$ cat config.mk
export PLATFORM = ihp-sg13g2
export DESIGN_NAME = uart_tx
export DESIGN_NICKNAME = d
export VERILOG_FILES = /design/src/rtl/uart_tx.sv
export SDC_FILE = /design/constraint.sdc
export NUM_CORES = 1
export LEC_CHECK = 0
export ABC_CLOCK_PERIOD_IN_PS = 1400
export BUFFER_PORTS_ARGS = -buffer_cell sg13g2_buf_2
export CORE_MARGIN = 17
export CORE_UTILIZATION = 60
export DETAILED_ROUTE_END_ITERATION = 10
export PLACE_DENSITY = 0.8
export SLEW_MARGIN = 20
export SYNTH_ARGS = -nofsm -noshare
export SYNTH_HDL_FRONTEND = slang
export SYNTH_SLANG_ARGS = --single-unit
export TNS_END_PERCENT = 30
$ cat constraint.sdc
create_clock -name clk -period 1.4 [get_ports clk]
set_clock_uncertainty 0.15 [all_clocks]
set_input_delay 0 -clock clk [delete_from_list [all_inputs] [get_ports clk]]
set_output_delay 0 -clock clk [all_outputs]
set_load 0.02 [all_outputs]
$ cat src/rtl/uart_tx.sv
// -----------------------------------------------------------------------------
// uart_tx
// UART transmitter: serialises bytes from a small input FIFO as 8N1 frames
// (start 0, 8 data bits LSB first, stop 1). Queued bytes leave back-to-back
// with no idle gap between frames.
//
// Optional build macro: UART_TX_PARITY_EN
//   defined   -> an even-parity bit is inserted between the data bits and the
//                stop bit (frame = 11 bit periods)
//   undefined -> plain 8N1 (frame = 10 bit periods)
//
// Parameters:
//   CLK_FREQ   fabric clock in Hz
//   BAUD_RATE  line rate in bit/s; bit period = CLK_FREQ / BAUD_RATE cycles
//   FIFO_DEPTH input FIFO entries (power of 2, >= 2)
//
// Ports:
//   clk         fabric clock, rising edge
//   reset       synchronous active-high reset
//   tx_data     byte offered by the producer
//   tx_valid    producer offers tx_data this cycle
//   tx_ready    FIFO can accept (write on tx_valid && tx_ready)
//   tx_serial   registered UART line, idle high
//   tx_busy     frame in progress, start through stop
//   tx_done     one-cycle pulse on the last cycle of each stop bit
//   fifo_count  bytes queued and not yet started
// -----------------------------------------------------------------------------
module uart_tx #(
  parameter int CLK_FREQ   = 100_000_000,
  parameter int BAUD_RATE  = 115200,
  parameter int FIFO_DEPTH = 4
) (
  input  logic                          clk,
  input  logic                          reset,
  input  logic [7:0]                    tx_data,
  input  logic                          tx_valid,
  output logic                          tx_ready,
  output logic                          tx_serial,
  output logic                          tx_busy,
  output logic                          tx_done,
  output logic [$clog2(FIFO_DEPTH):0]   fifo_count
);

  localparam int BAUD_TICKS = CLK_FREQ / BAUD_RATE;
  localparam int CNT_W      = $clog2(BAUD_TICKS) + 1;
  localparam int PTR_W      = $clog2(FIFO_DEPTH);

  localparam logic [CNT_W-1:0] BAUD_LAST = CNT_W'(BAUD_TICKS - 1);
  localparam logic [PTR_W:0]   FULL      = (PTR_W+1)'(FIFO_DEPTH);

  localparam logic [2:0] S_IDLE   = 3'd0;
  localparam logic [2:0] S_START  = 3'd1;
  localparam logic [2:0] S_DATA   = 3'd2;
  localparam logic [2:0] S_STOP   = 3'd3;
`ifdef UART_TX_PARITY_EN
  localparam logic [2:0] S_PARITY = 3'd4;
`endif

  // FIFO storage and control
  logic [7:0]       r_mem [0:FIFO_DEPTH-1];
  logic [PTR_W-1:0] r_wptr;
  logic [PTR_W-1:0] r_rptr;
  logic [PTR_W:0]   r_count;

  // Frame engine
  logic [2:0]       r_state;
  logic [CNT_W-1:0] r_baud;
  logic [2:0]       r_bit;
  logic [7:0]       r_shift;
  logic             r_serial;
  logic             r_busy;
`ifdef UART_TX_PARITY_EN
  logic             r_parity;
`endif

  logic       w_push;
  logic       w_pop;
  logic       w_empty;
  logic       w_bit_end;
  logic [7:0] w_head;

  assign w_empty   = (r_count == '0);
  assign w_bit_end = (r_baud == BAUD_LAST);
  assign w_head    = r_mem[r_rptr];

  // A pop happens either from idle or on the last stop cycle, so a queued
  // byte starts on the very next cycle with no idle gap.
  assign w_pop  = !w_empty && ((r_state == S_IDLE) || ((r_state == S_STOP) && w_bit_end));

  assign tx_ready = (r_count != FULL) && !reset;
  assign w_push   = tx_valid && tx_ready;

  assign tx_serial  = r_serial;
  assign tx_busy    = r_busy;
  assign tx_done    = (r_state == S_STOP) && w_bit_end;
  assign fifo_count = r_count;

  // FIFO pointers and occupancy
  always_ff @(posedge clk) begin
    if (reset) begin
      r_wptr  <= '0;
      r_rptr  <= '0;
      r_count <= '0;
    end else begin
      if (w_push) r_wptr <= r_wptr + PTR_W'(1);
      if (w_pop)  r_rptr <= r_rptr + PTR_W'(1);
      case ({w_push, w_pop})
        2'b10:   r_count <= r_count + (PTR_W+1)'(1);
        2'b01:   r_count <= r_count - (PTR_W+1)'(1);
        default: r_count <= r_count;
      endcase
    end
  end

  // Datapath registers: FIFO storage and the shift register. The shift
  // register is loaded at pop, so producer activity cannot disturb a frame.
  always_ff @(posedge clk) begin
    if (w_push) r_mem[r_wptr] <= tx_data;
    if (w_pop) begin
      r_shift  <= w_head;
`ifdef UART_TX_PARITY_EN
      r_parity <= ^w_head;
`endif
    end else if ((r_state == S_DATA) && w_bit_end) begin
      r_shift <= {1'b0, r_shift[7:1]};
    end
  end

  // Frame state machine
  always_ff @(posedge clk) begin
    if (reset) begin
      r_state  <= S_IDLE;
      r_baud   <= '0;
      r_bit    <= '0;
      r_serial <= 1'b1;
      r_busy   <= 1'b0;
    end else begin
      case (r_state)
        S_IDLE: begin
          r_baud <= '0;
          r_bit  <= '0;
          if (!w_empty) begin
            r_serial <= 1'b0;
            r_busy   <= 1'b1;
            r_state  <= S_START;
          end
        end

        S_START: begin
          if (w_bit_end) begin
            r_baud   <= '0;
            r_bit    <= '0;
            r_serial <= r_shift[0];
            r_state  <= S_DATA;
          end else begin
            r_baud <= r_baud + CNT_W'(1);
          end
        end

        S_DATA: begin
          if (w_bit_end) begin
            r_baud <= '0;
            if (r_bit == 3'd7) begin
`ifdef UART_TX_PARITY_EN
              r_serial <= r_parity;
              r_state  <= S_PARITY;
`else
              r_serial <= 1'b1;
              r_state  <= S_STOP;
`endif
            end else begin
              // r_shift[0] is the bit on the line now; [1] is the next one.
              r_bit    <= r_bit + 3'd1;
              r_serial <= r_shift[1];
            end
          end else begin
            r_baud <= r_baud + CNT_W'(1);
          end
        end

`ifdef UART_TX_PARITY_EN
        S_PARITY: begin
          if (w_bit_end) begin
            r_baud   <= '0;
            r_serial <= 1'b1;
            r_state  <= S_STOP;
          end else begin
            r_baud <= r_baud + CNT_W'(1);
          end
        end
`endif

        S_STOP: begin
          if (w_bit_end) begin
            r_baud <= '0;
            r_bit  <= '0;
            if (!w_empty) begin
              r_serial <= 1'b0;
              r_state  <= S_START;
            end else begin
              r_busy  <= 1'b0;
              r_state <= S_IDLE;
            end
          end else begin
            r_baud <= r_baud + CNT_W'(1);
          end
        end

        default: begin
          r_state  <= S_IDLE;
          r_baud   <= '0;
          r_bit    <= '0;
          r_serial <= 1'b1;
          r_busy   <= 1'b0;
        end
      endcase
    end
  end

endmodule

==> impl_metrics.json, run 1 <==
{
  "ys_types": 36,
  "power_w": 0.00558,
  "grt_usage": 0.0758,
  "cts_root_buffer": "buf_4",
  "clock_latency_ps": 340,
  "netlist_area_um2": 5980,
  "slew_headroom": 0.805,
  "place_hpwl_um": 6600,
  "core_um2": 9390,
  "start_kind": "flip-flop",
  "rsz0062_at_grt": "true",
  "crit_arrival_ps": 1400,
  "grt_pass1_vias": 2425,
  "dp_cells": 370,
  "status": "finished, violations left",
  "syn_avg_cell_area_um2": 21.4,
  "taps": 0,
  "critPathMaxFanout": 7,
  "cts_buffers": 17,
  "placed_area_um2": 6660,
  "p_leak_nw": 173,
  "fin_nets": 419,
  "tns_ps": 0,
  "initialDrtViolationCount": 211,
  "dieArea_um2": 17900,
  "setup_violations": 0,
  "yosys_register_bits": 67,
  "maxSlewViolCount": 0,
  "die_y_um": 134,
  "grt_pass1_wl_um": 15000,
  "max_slew.worst_pin.slew_ps": 490,
  "cts_tree": "built",
  "gp_congestion": 0.496,
  "powerDensity_nw_per_um2": 754,
  "h-tree-depth": 4,
  "min_from": "reset",
  "start_util": 0.637,
  "failed_checks": "max-fanout violations",
  "hold_end": "r_wptr[0]",
  "cts.sinks": 67,
  "antenna_found_initial": 0,
  "drive_above_1_share": 0.129,
  "drt-total-wl_um": 9440,
  "clk_pin_slew_ps": 30,
  "grt-ovfl-total": 0,
  "die_x_um": 134,
  "placement_rows": 25,
  "dr_wl_metal3_um": 4140,
  "hold_violations": 0,
  "required_ps": 1450,
  "grt_max_degree": 17,
  "yosysWarnings": 1,
  "place_ws_ps": -27.8,
  "synthCells": 279,
  "timing.reg2reg.setup_slack_ps": 50,
  "r2r-start": "r_baud[0]",
  "end_kind": "flip-flop",
  "cap_violations": 0,
  "worstRegToRegCells": 6,
  "stdcell_count": 419,
  "worst_ir_drop_vdd_mv": 5.21,
  "synth-main-ff-cell": "dfrbpq_1",
  "whs_path_depth": 3,
  "wl_metal2_um": 4940,
  "fin_area_um2": 7400,
  "worst_slack_ps": 48.7,
  "dr.pass1.iters": 4,
  "routed-wl-metal4_um": 355,
  "path_class": "flip-flop to flip-flop",
  "drt.antenna.violating_nets": 0,
  "io_buffers": 17,
  "period_share": 0.965,
  "viasPerCell": 5.64,
  "yosysSeqAreaShare": 0.549,
  "io_pins": 18,
  "fmax_mhz": 740,
  "worstHoldPathType": "input port to flip-flop",
  "num_antenna_cells": 0,
  "remaining_drc_errors": 0,
  "drv_fanout": 1,
  "clock_tree.buffer_depth": 2,
  "vias": 2364,
  "min_period_ps": 1350,
  "syn_to_final_growth_pct": 23.8,
  "routedWlPerCell_um": 22.5
}
[final cells by class]
type / instances / area (um2)
Timing Repair Buffer: 56 / 572
Clock inverter: 13 / 70.8
Inverter: 7 / 38.1
Clock buffer: 17 / 392
Tie cell: 67 / 486
Sequential cell: 67 / 3290
Multi-Input combinational cell: 192 / 2560
Fill cell: 366 / 1990
[synth_stat cells, drive strengths merged, types with 4 or more instances]
| cell | n | share of area |
|---|---|---|
| dfrbpq | 67 | 0.55 |
| mux2 | 47 | 0.14 |
| nor2 | 24 | 0.032 |
| a21oi | 17 | 0.027 |
| buf | 12 | 0.018 |
| nand2 | 11 | 0.014 |
| nand3 | 11 | 0.017 |
| nor3 | 9 | 0.015 |
| o21ai | 9 | 0.014 |
| mux4 | 8 | 0.051 |
| nand2b | 8 | 0.013 |
| xor2 | 8 | 0.019 |
| inv | 7 | 0.0064 |
| a221oi | 5 | 0.012 |
| and2 | 5 | 0.0076 |
| nor2b | 5 | 0.0076 |
| xnor2 | 5 | 0.012 |
| nand4 | 4 | 0.0073 |
| nor4 | 4 | 0.011 |
[worst max-delay path, stage by stage, from the launching register on]
cell,delay (ps)
dfrbpq_2,210
nand4_1,140
nor4_2,210
a21o_2,210
buf_1,90
nand3_1,110
a21oi_1,100
[cell usage in the layout (no fill, tap or decap), types with 7 or more instances in the layout]
cell / n
buf_8: 17
nor3_1: 8
dlygate4sd3_1: 11
nand3_1: 11
xor2_1: 8
buf_2: 19
nor2_1: 20
tiehi: 67
mux2_1: 47
buf_1: 23
inv_1: 20
a21oi_1: 15
dfrbpq_1: 65
o21ai_1: 9
nand2b_1: 7
mux4_1: 8
nand2_1: 10
[report_power, final]
group	switching (W)	internal [W]
logic	0.000367	0.000529
registers	0.000155	0.00308
clock network	0.000562	0.000888
total	0.00108	0.00449
[through the flow]
step / utilization / hold slack, ps
floorplan: - / -24.0
global placement: 0.710 / 4.35
detailed placement: 0.710 / 9.24
CTS: 0.778 / 25.8
global route: 0.788 / 18.0
finish: 0.788 / 34.1
[routing by layer]
layer,part of all wire,GRT usage
Metal2,0.52,0.193
Metal3,0.44,0.117
Metal4,0.038,0.00210
Metal5,0.00042,0
[flip-flops by register name, summed over array words and instances, names as in the netlist, named ones only]
name,flops
r_rptr,2
r_state,2
r_mem,32
r_wptr,2
tx_busy,1
fifo_count,3
r_bit,3
tx_serial,1
r_shift,8
r_baud,11
[kinds of logic after synthesis]
logic type,count (synthesis),share of synthesized area
compound gates,35,0.0604
flops,67,0.549
buf+inv,19,0.0240
xor+xnor,13,0.0316
simple gates,89,0.140
other cells,1,0.00121
mux,55,0.194
[worst max path at each step]
stage / start / to / slack [ps] / depth (start not counted)
after detailed placement: r_baud[0] / fifo_count[1] / -30 / 5
after CTS: r_baud[0] / fifo_count[1] / 10 / 5
after global routing: r_baud[0] / flip-flop / -20 / 6
final: r_baud[0] / flip-flop / 50 / 6
after floorplan: fifo_count[0] / r_mem[0][0] / 60 / 5
after global placement: r_baud[3] / fifo_count[1] / 50 / 5
[timing repair]
action,in CTS,in global routing
hold buffers,11,0
setup buffers,0,8
pin swaps,0,3
gates resized for setup,1,6
hold endpoints to repair,40,0
endpoints found under the setup margin,1,21
Power figures use the tool's default switching activity.
==> run 2: changes to the inputs <==
Settings changed: ABC_CLOCK_PERIOD_IN_PS 1400 to 1100, CORE_UTILIZATION 60 to 54, PLACE_DENSITY 0.8 to 0.75.
Clock period 1.4 ns to 1.1 ns, I/O delays scaled along.
==> impl_metrics.json, run 2 (same netlist as run 1, synthesis figures left out) <==
{
  "status": "finished, violations left",
  "failed_checks": "max-fanout violations, negative setup slack",
  "drt.antenna.violating_nets": 0,
  "gp_congestion": 0.479,
  "largestRegisters": "r_mem (32), r_baud (11), r_shift (8)",
  "fin_area_um2": 7930,
  "io_buffers": 17,
  "viasPerCell": 5.32,
  "taps": 0,
  "n_fill_cell": 456,
  "drv_fanout": 1,
  "layout_common_cells": "67 x tiehi, 61 x dfrbpq_1, 53 x buf_1, 47 x mux2_1, 30 x buf_2",
  "critPathMaxFanout": 6,
  "power_frac_comb": 0.175,
  "cap_violations": 0,
  "period_share": 1.18,
  "grt_pass1_vias": 2583,
  "vias": 2479,
  "p_sw_frac": 0.194,
  "dr_wl_metal3_um": 4040,
  "grt_max_degree": 17,
  "syn_to_final_growth_pct": 32.5,
  "p_leak_nw": 225,
  "top_layer_used": "Metal4",
  "tns_ps": -4940,
  "worst_slack_ps": -195,
  "h-tree-depth": 4,
  "initialDrtViolationCount": 191,
  "pwr-share-clk": 0.258,
  "grt_pass1_wl_um": 15800,
  "core_um2": 10700,
  "r2r-end": "fifo_count[1]",
  "die_y_um": 139,
  "io_pins": 18,
  "drt-total-wl_um": 9650,
  "start_util": 0.560,
  "regArea_um2": 3290,
  "grt-ovfl-total": 0,
  "die_x_um": 139,
  "multi_input_area_um2": 2610,
  "place_ws_ps": -231,
  "powerDensity_nw_per_um2": 909,
  "worst_ir_drop_vdd_mv": 10.5,
  "fmax_mhz": 772,
  "hold_violations": 0,
  "max_slew.worst_pin.slew_ps": 233,
  "setup_violations": 41,
  "dr.pass1.iters": 4,
  "top_register": "r_mem",
  "clock_latency_ps": 330,
  "cts_buffers": 17,
  "worstHoldPathType": "input port to flip-flop",
  "cts_root_buffer": "buf_4",
  "drive_above_1_share": 0.187,
  "routed-wl-metal4_um": 190,
  "cts.sinks": 67,
  "power_w": 0.00721,
  "maxSlewViolCount": 0,
  "cts_tree": "built",
  "grt_usage": 0.0721,
  "final_common_cell": "tiehi",
  "worstRegToRegCells": 7,
  "timing.reg2reg.setup_slack_ps": -190,
  "num_antenna_cells": 0,
  "cp-endpoint": "fifo_count[1]",
  "post-route-util": 0.742,
  "placed_area_um2": 7050,
  "routedWlPerCell_um": 20.7,
  "rsz0062_at_grt": "true",
  "remaining_drc_errors": 0,
  "start_kind": "flip-flop",
  "fin_nets": 464,
  "antenna_found_initial": 0,
  "slew_headroom": 0.907,
  "r2r-start": "r_baud[10]",
  "place_hpwl_um": 6780,
  "path_class": "flip-flop to flip-flop",
  "dieArea_um2": 19400,
  "wl_metal2_um": 5420,
  "sequentialPowerShare": 0.566,
  "p_int_w": 0.00581,
  "crit_arrival_ps": 1350,
  "crit_start": "r_baud[10]",
  "largest_reg_flops": 32,
  "clk_pin_slew_ps": 30,
  "min_period_ps": 1290,
  "end_kind": "flip-flop",
  "switchingPower_w": 0.00140,
  "placement_rows": 27,
  "clock_tree.buffer_depth": 2,
  "required_ps": 1160
}
## run 2: cell count changes in the layout (fill, tap and decap cells not counted), moves of 2 or more
cell / change
a21oi_1: -3
nand2_2: +2
buf_2: +11
a21oi_2: +3
nor2_2: +3
nor2_1: -3
buf_8: +7
dfrbpq_1: -4
buf_1: +30
dfrbpq_2: +4
nand2_1: -2
## run 2: power by group through the flow
stage | clock network (W) | registers (W) | logic [W]
3_3_place_gp | 0 | 0.00411 | 0.00116
4_1_cts | 0.00190 | 0.00408 | 0.00125
6_report | 0.00186 | 0.00408 | 0.00126
3_5_place_dp | 0 | 0.00411 | 0.00119
2_1_floorplan | 0 | 0.00409 | 0.000862
5_1_grt | 0.00201 | 0.00411 | 0.00137
## run 2: per-layer routing
metal / GRT usage / vias to the layer above
Metal4: 0.00192 / 0
Metal2: 0.189 / 1091
Metal3: 0.108 / 29
Metal1: - / 1359
Metal5: 0 / -
## run 2: area by class of cell
type	instances	share of cell area
inverter	7	0.00481
sequential	67	0.416
tie	67	0.0614
clock inverter	13	0.00893
timing repair buffer	101	0.129
clock buffer	19	0.0513
multi-input combinational	192	0.329
## run 2: worst min path at each step
stage / from / to / cells after the start
3_5_place_dp: reset / r_wptr[0] / 2
6_report: reset / r_wptr[0] / 3
4_1_cts: reset / r_wptr[1] / 3
2_1_floorplan: reset / r_bit[0] / 2
3_3_place_gp: reset / r_wptr[0] / 2
5_1_grt: reset / r_wptr[0] / 3
## run 2: worst max-delay path: stages, from the launching register on
cell	delay [ps]
dfrbpq_1	180
nand2b_2	120
buf_1	90
nor4_2	110
buf_2	120
a21o_2	150
mux2_1	170
nand3b_1	90
## run 2: metrics by stage
stage	hold slack [ps]	std cells
CTS	45.8	458
finish	76.0	466
floorplan	-24.0	345
global route	74.6	466
detailed placement	-3.21	407
global placement	-3.51	407
## run 2: what timing repair did
| item | CTS | global route |
|---|---|---|
| gates resized for setup | 15 | 9 |
| hold endpoints to repair | 42 | 8 |
| setup buffers | 9 | 8 |
| hold buffers | 10 | 1 |
| endpoints found under the setup margin | 43 | 57 |
| pin swaps | 19 | 6 |
==> run 3: changes to the inputs <==
Settings changed: BUFFER_PORTS_ARGS -buffer_cell sg13g2_buf_2 to -buffer_cell sg13g2_buf_4, REMOVE_ABC_BUFFERS set to 1.
==> impl_metrics.json, run 3 (same netlist as run 1, synthesis figures left out) <==
{
  "gp_congestion": 0.471,
  "p_sw_frac": 0.193,
  "syn_to_final_growth_pct": 33.4,
  "end_kind": "flip-flop",
  "regArea_um2": 3290,
  "grt_max_degree": 17,
  "worst_ir_drop_vdd_mv": 7.29,
  "cts_buffers": 17,
  "crit_arrival_ps": 1330,
  "drt.antenna.violating_nets": 0,
  "cap_violations": 0,
  "hold_violations": 0,
  "antenna_found_initial": 0,
  "largest_reg_flops": 32,
  "status": "finished, violations left",
  "path_class": "flip-flop to flip-flop",
  "worstHoldPathType": "input port to flip-flop",
  "initialDrtViolationCount": 146,
  "period_share": 1.16,
  "place_ws_ps": -168,
  "critPathMaxFanout": 4,
  "die_x_um": 139,
  "placement_rows": 27,
  "core_um2": 10700,
  "dieArea_um2": 19400,
  "power_frac_comb": 0.181,
  "clk_pin_slew_ps": 30,
  "power_w": 0.00724,
  "largestRegisters": "r_mem (32), r_baud (11), r_shift (8)",
  "cp_cell_sequence": "nand4_1, nor4_2, buf_2, a21oi_2, buf_2, o21ai_1, a21oi_1",
  "start_kind": "flip-flop",
  "place_hpwl_um": 7140,
  "fmax_mhz": 784,
  "stdcell_count": 461,
  "top_register": "r_mem",
  "p_leak_nw": 224,
  "worst_slack_ps": -175,
  "final_common_cell": "tiehi",
  "failed_checks": "max-fanout violations, negative setup slack",
  "die_y_um": 139,
  "grt-ovfl-total": 0,
  "num_antenna_cells": 0,
  "routed-wl-metal4_um": 252,
  "layout_common_cells": "67 x tiehi, 61 x dfrbpq_1, 47 x mux2_1, 44 x buf_1, 24 x buf_8",
  "max_slew.worst_pin.slew_ps": 195,
  "remaining_drc_errors": 0,
  "dr_wl_metal3_um": 3900,
  "taps": 0,
  "n_fill_cell": 459,
  "critical_path_buf_inv_count": 2,
  "h-tree-depth": 4,
  "io_pins": 18,
  "wl_metal2_um": 5700,
  "required_ps": 1150,
  "dp_cells": 413,
  "fin_area_um2": 7980,
  "viasPerCell": 5.46,
  "slowest_stage": "dfrbpq_2",
  "drive_above_1_share": 0.195,
  "setup_violations": 32,
  "p_int_w": 0.00584,
  "rsz0062_at_grt": "true",
  "tns_ps": -3970,
  "multi_input_area_um2": 2590,
  "cts_root_buffer": "buf_4",
  "r2r-end": "r_rptr[0]",
  "crit_family": "compound AO/OA/AOI/OAI gates",
  "min_period_ps": 1280,
  "max_stage_delay_ps": 200,
  "cts_tree": "built",
  "grt_usage": 0.0746,
  "maxSlewViolCount": 0,
  "switchingPower_w": 0.00140,
  "start_util": 0.560,
  "sequentialPowerShare": 0.566,
  "fin_nets": 461,
  "placed_area_um2": 7190,
  "io_buffers": 17,
  "drt-total-wl_um": 9850,
  "cp-endpoint": "r_rptr[0]",
  "powerDensity_nw_per_um2": 907,
  "dr.pass1.iters": 4,
  "worstRegToRegCells": 7,
  "crit_top_cell": "buf_2",
  "slew_headroom": 0.922,
  "routedWlPerCell_um": 21.4,
  "worstSetupPathDepth": 7,
  "clock_tree.buffer_depth": 2,
  "r2r-start": "r_baud[1]",
  "grt_pass1_wl_um": 16300,
  "grt_pass1_vias": 2621,
  "timing.reg2reg.setup_slack_ps": -180,
  "clock_latency_ps": 330,
  "crit_start": "r_baud[1]",
  "cts.sinks": 67,
  "drv_fanout": 1,
  "vias": 2516,
  "pwr-share-clk": 0.253
}
run 3: repair_timing:
item                       in CTS  in global routing
setup buffers                   3                  5
hold buffers                   10                  0
gates resized for setup        17                 14
pin swaps                      15                 17
setup endpoints to repair      42                 65
hold endpoints to repair       39                  0
run 3: power by group through the flow:
stage	combinational [W]	sequential [W]	clock (W)
2_1_floorplan	0.000759	0.00414	0
3_3_place_gp	0.00118	0.00411	0
3_5_place_dp	0.00121	0.00413	0
4_1_cts	0.00128	0.00410	0.00187
5_1_grt	0.00142	0.00414	0.00200
6_report	0.00131	0.00410	0.00183
run 3: stage by stage:
stage | utilization | hold slack (ps)
after floorplan | - | -97.3
after global placement | 0.673 | -9.01
after detailed placement | 0.673 | 0.606
after CTS | 0.739 | 21.9
after global routing | 0.747 | 0.345
final | 0.747 | 37.4
run 3: routing by layer:
layer	GRT usage	part of all wire
Metal4	0	0.026
Metal2	0.205	0.58
Metal5	0	0
Metal3	0.106	0.40
run 3: final cells by class:
| class | count | area share |
|---|---|---|
| clock inverter | 13 | 0.00887 |
| tie | 67 | 0.0610 |
| inverter | 7 | 0.00478 |
| clock buffer | 17 | 0.0491 |
| multi-input combinational | 192 | 0.325 |
| sequential | 67 | 0.413 |
| timing repair buffer | 98 | 0.138 |
run 3: worst min-delay path by stage:
stage	from	end	slack [ps]	depth (start not counted)
after floorplan	reset	flip-flop	-100	1
after global placement	reset	r_wptr[0]	-9	2
after detailed placement	reset	r_wptr[0]	0.6	2
after CTS	reset	r_wptr[0]	20	3
after global routing	reset	r_wptr[1]	0.3	3
final	reset	r_wptr[0]	40	3
run 3: worst reg2reg max path, stage delays in order, from the launching register on:
cell and delay [ps]:
dfrbpq_2 200, nand4_1 150, nor4_2 130, buf_2 130, a21oi_2 70, buf_2 100, o21ai_1 130, a21oi_1 100
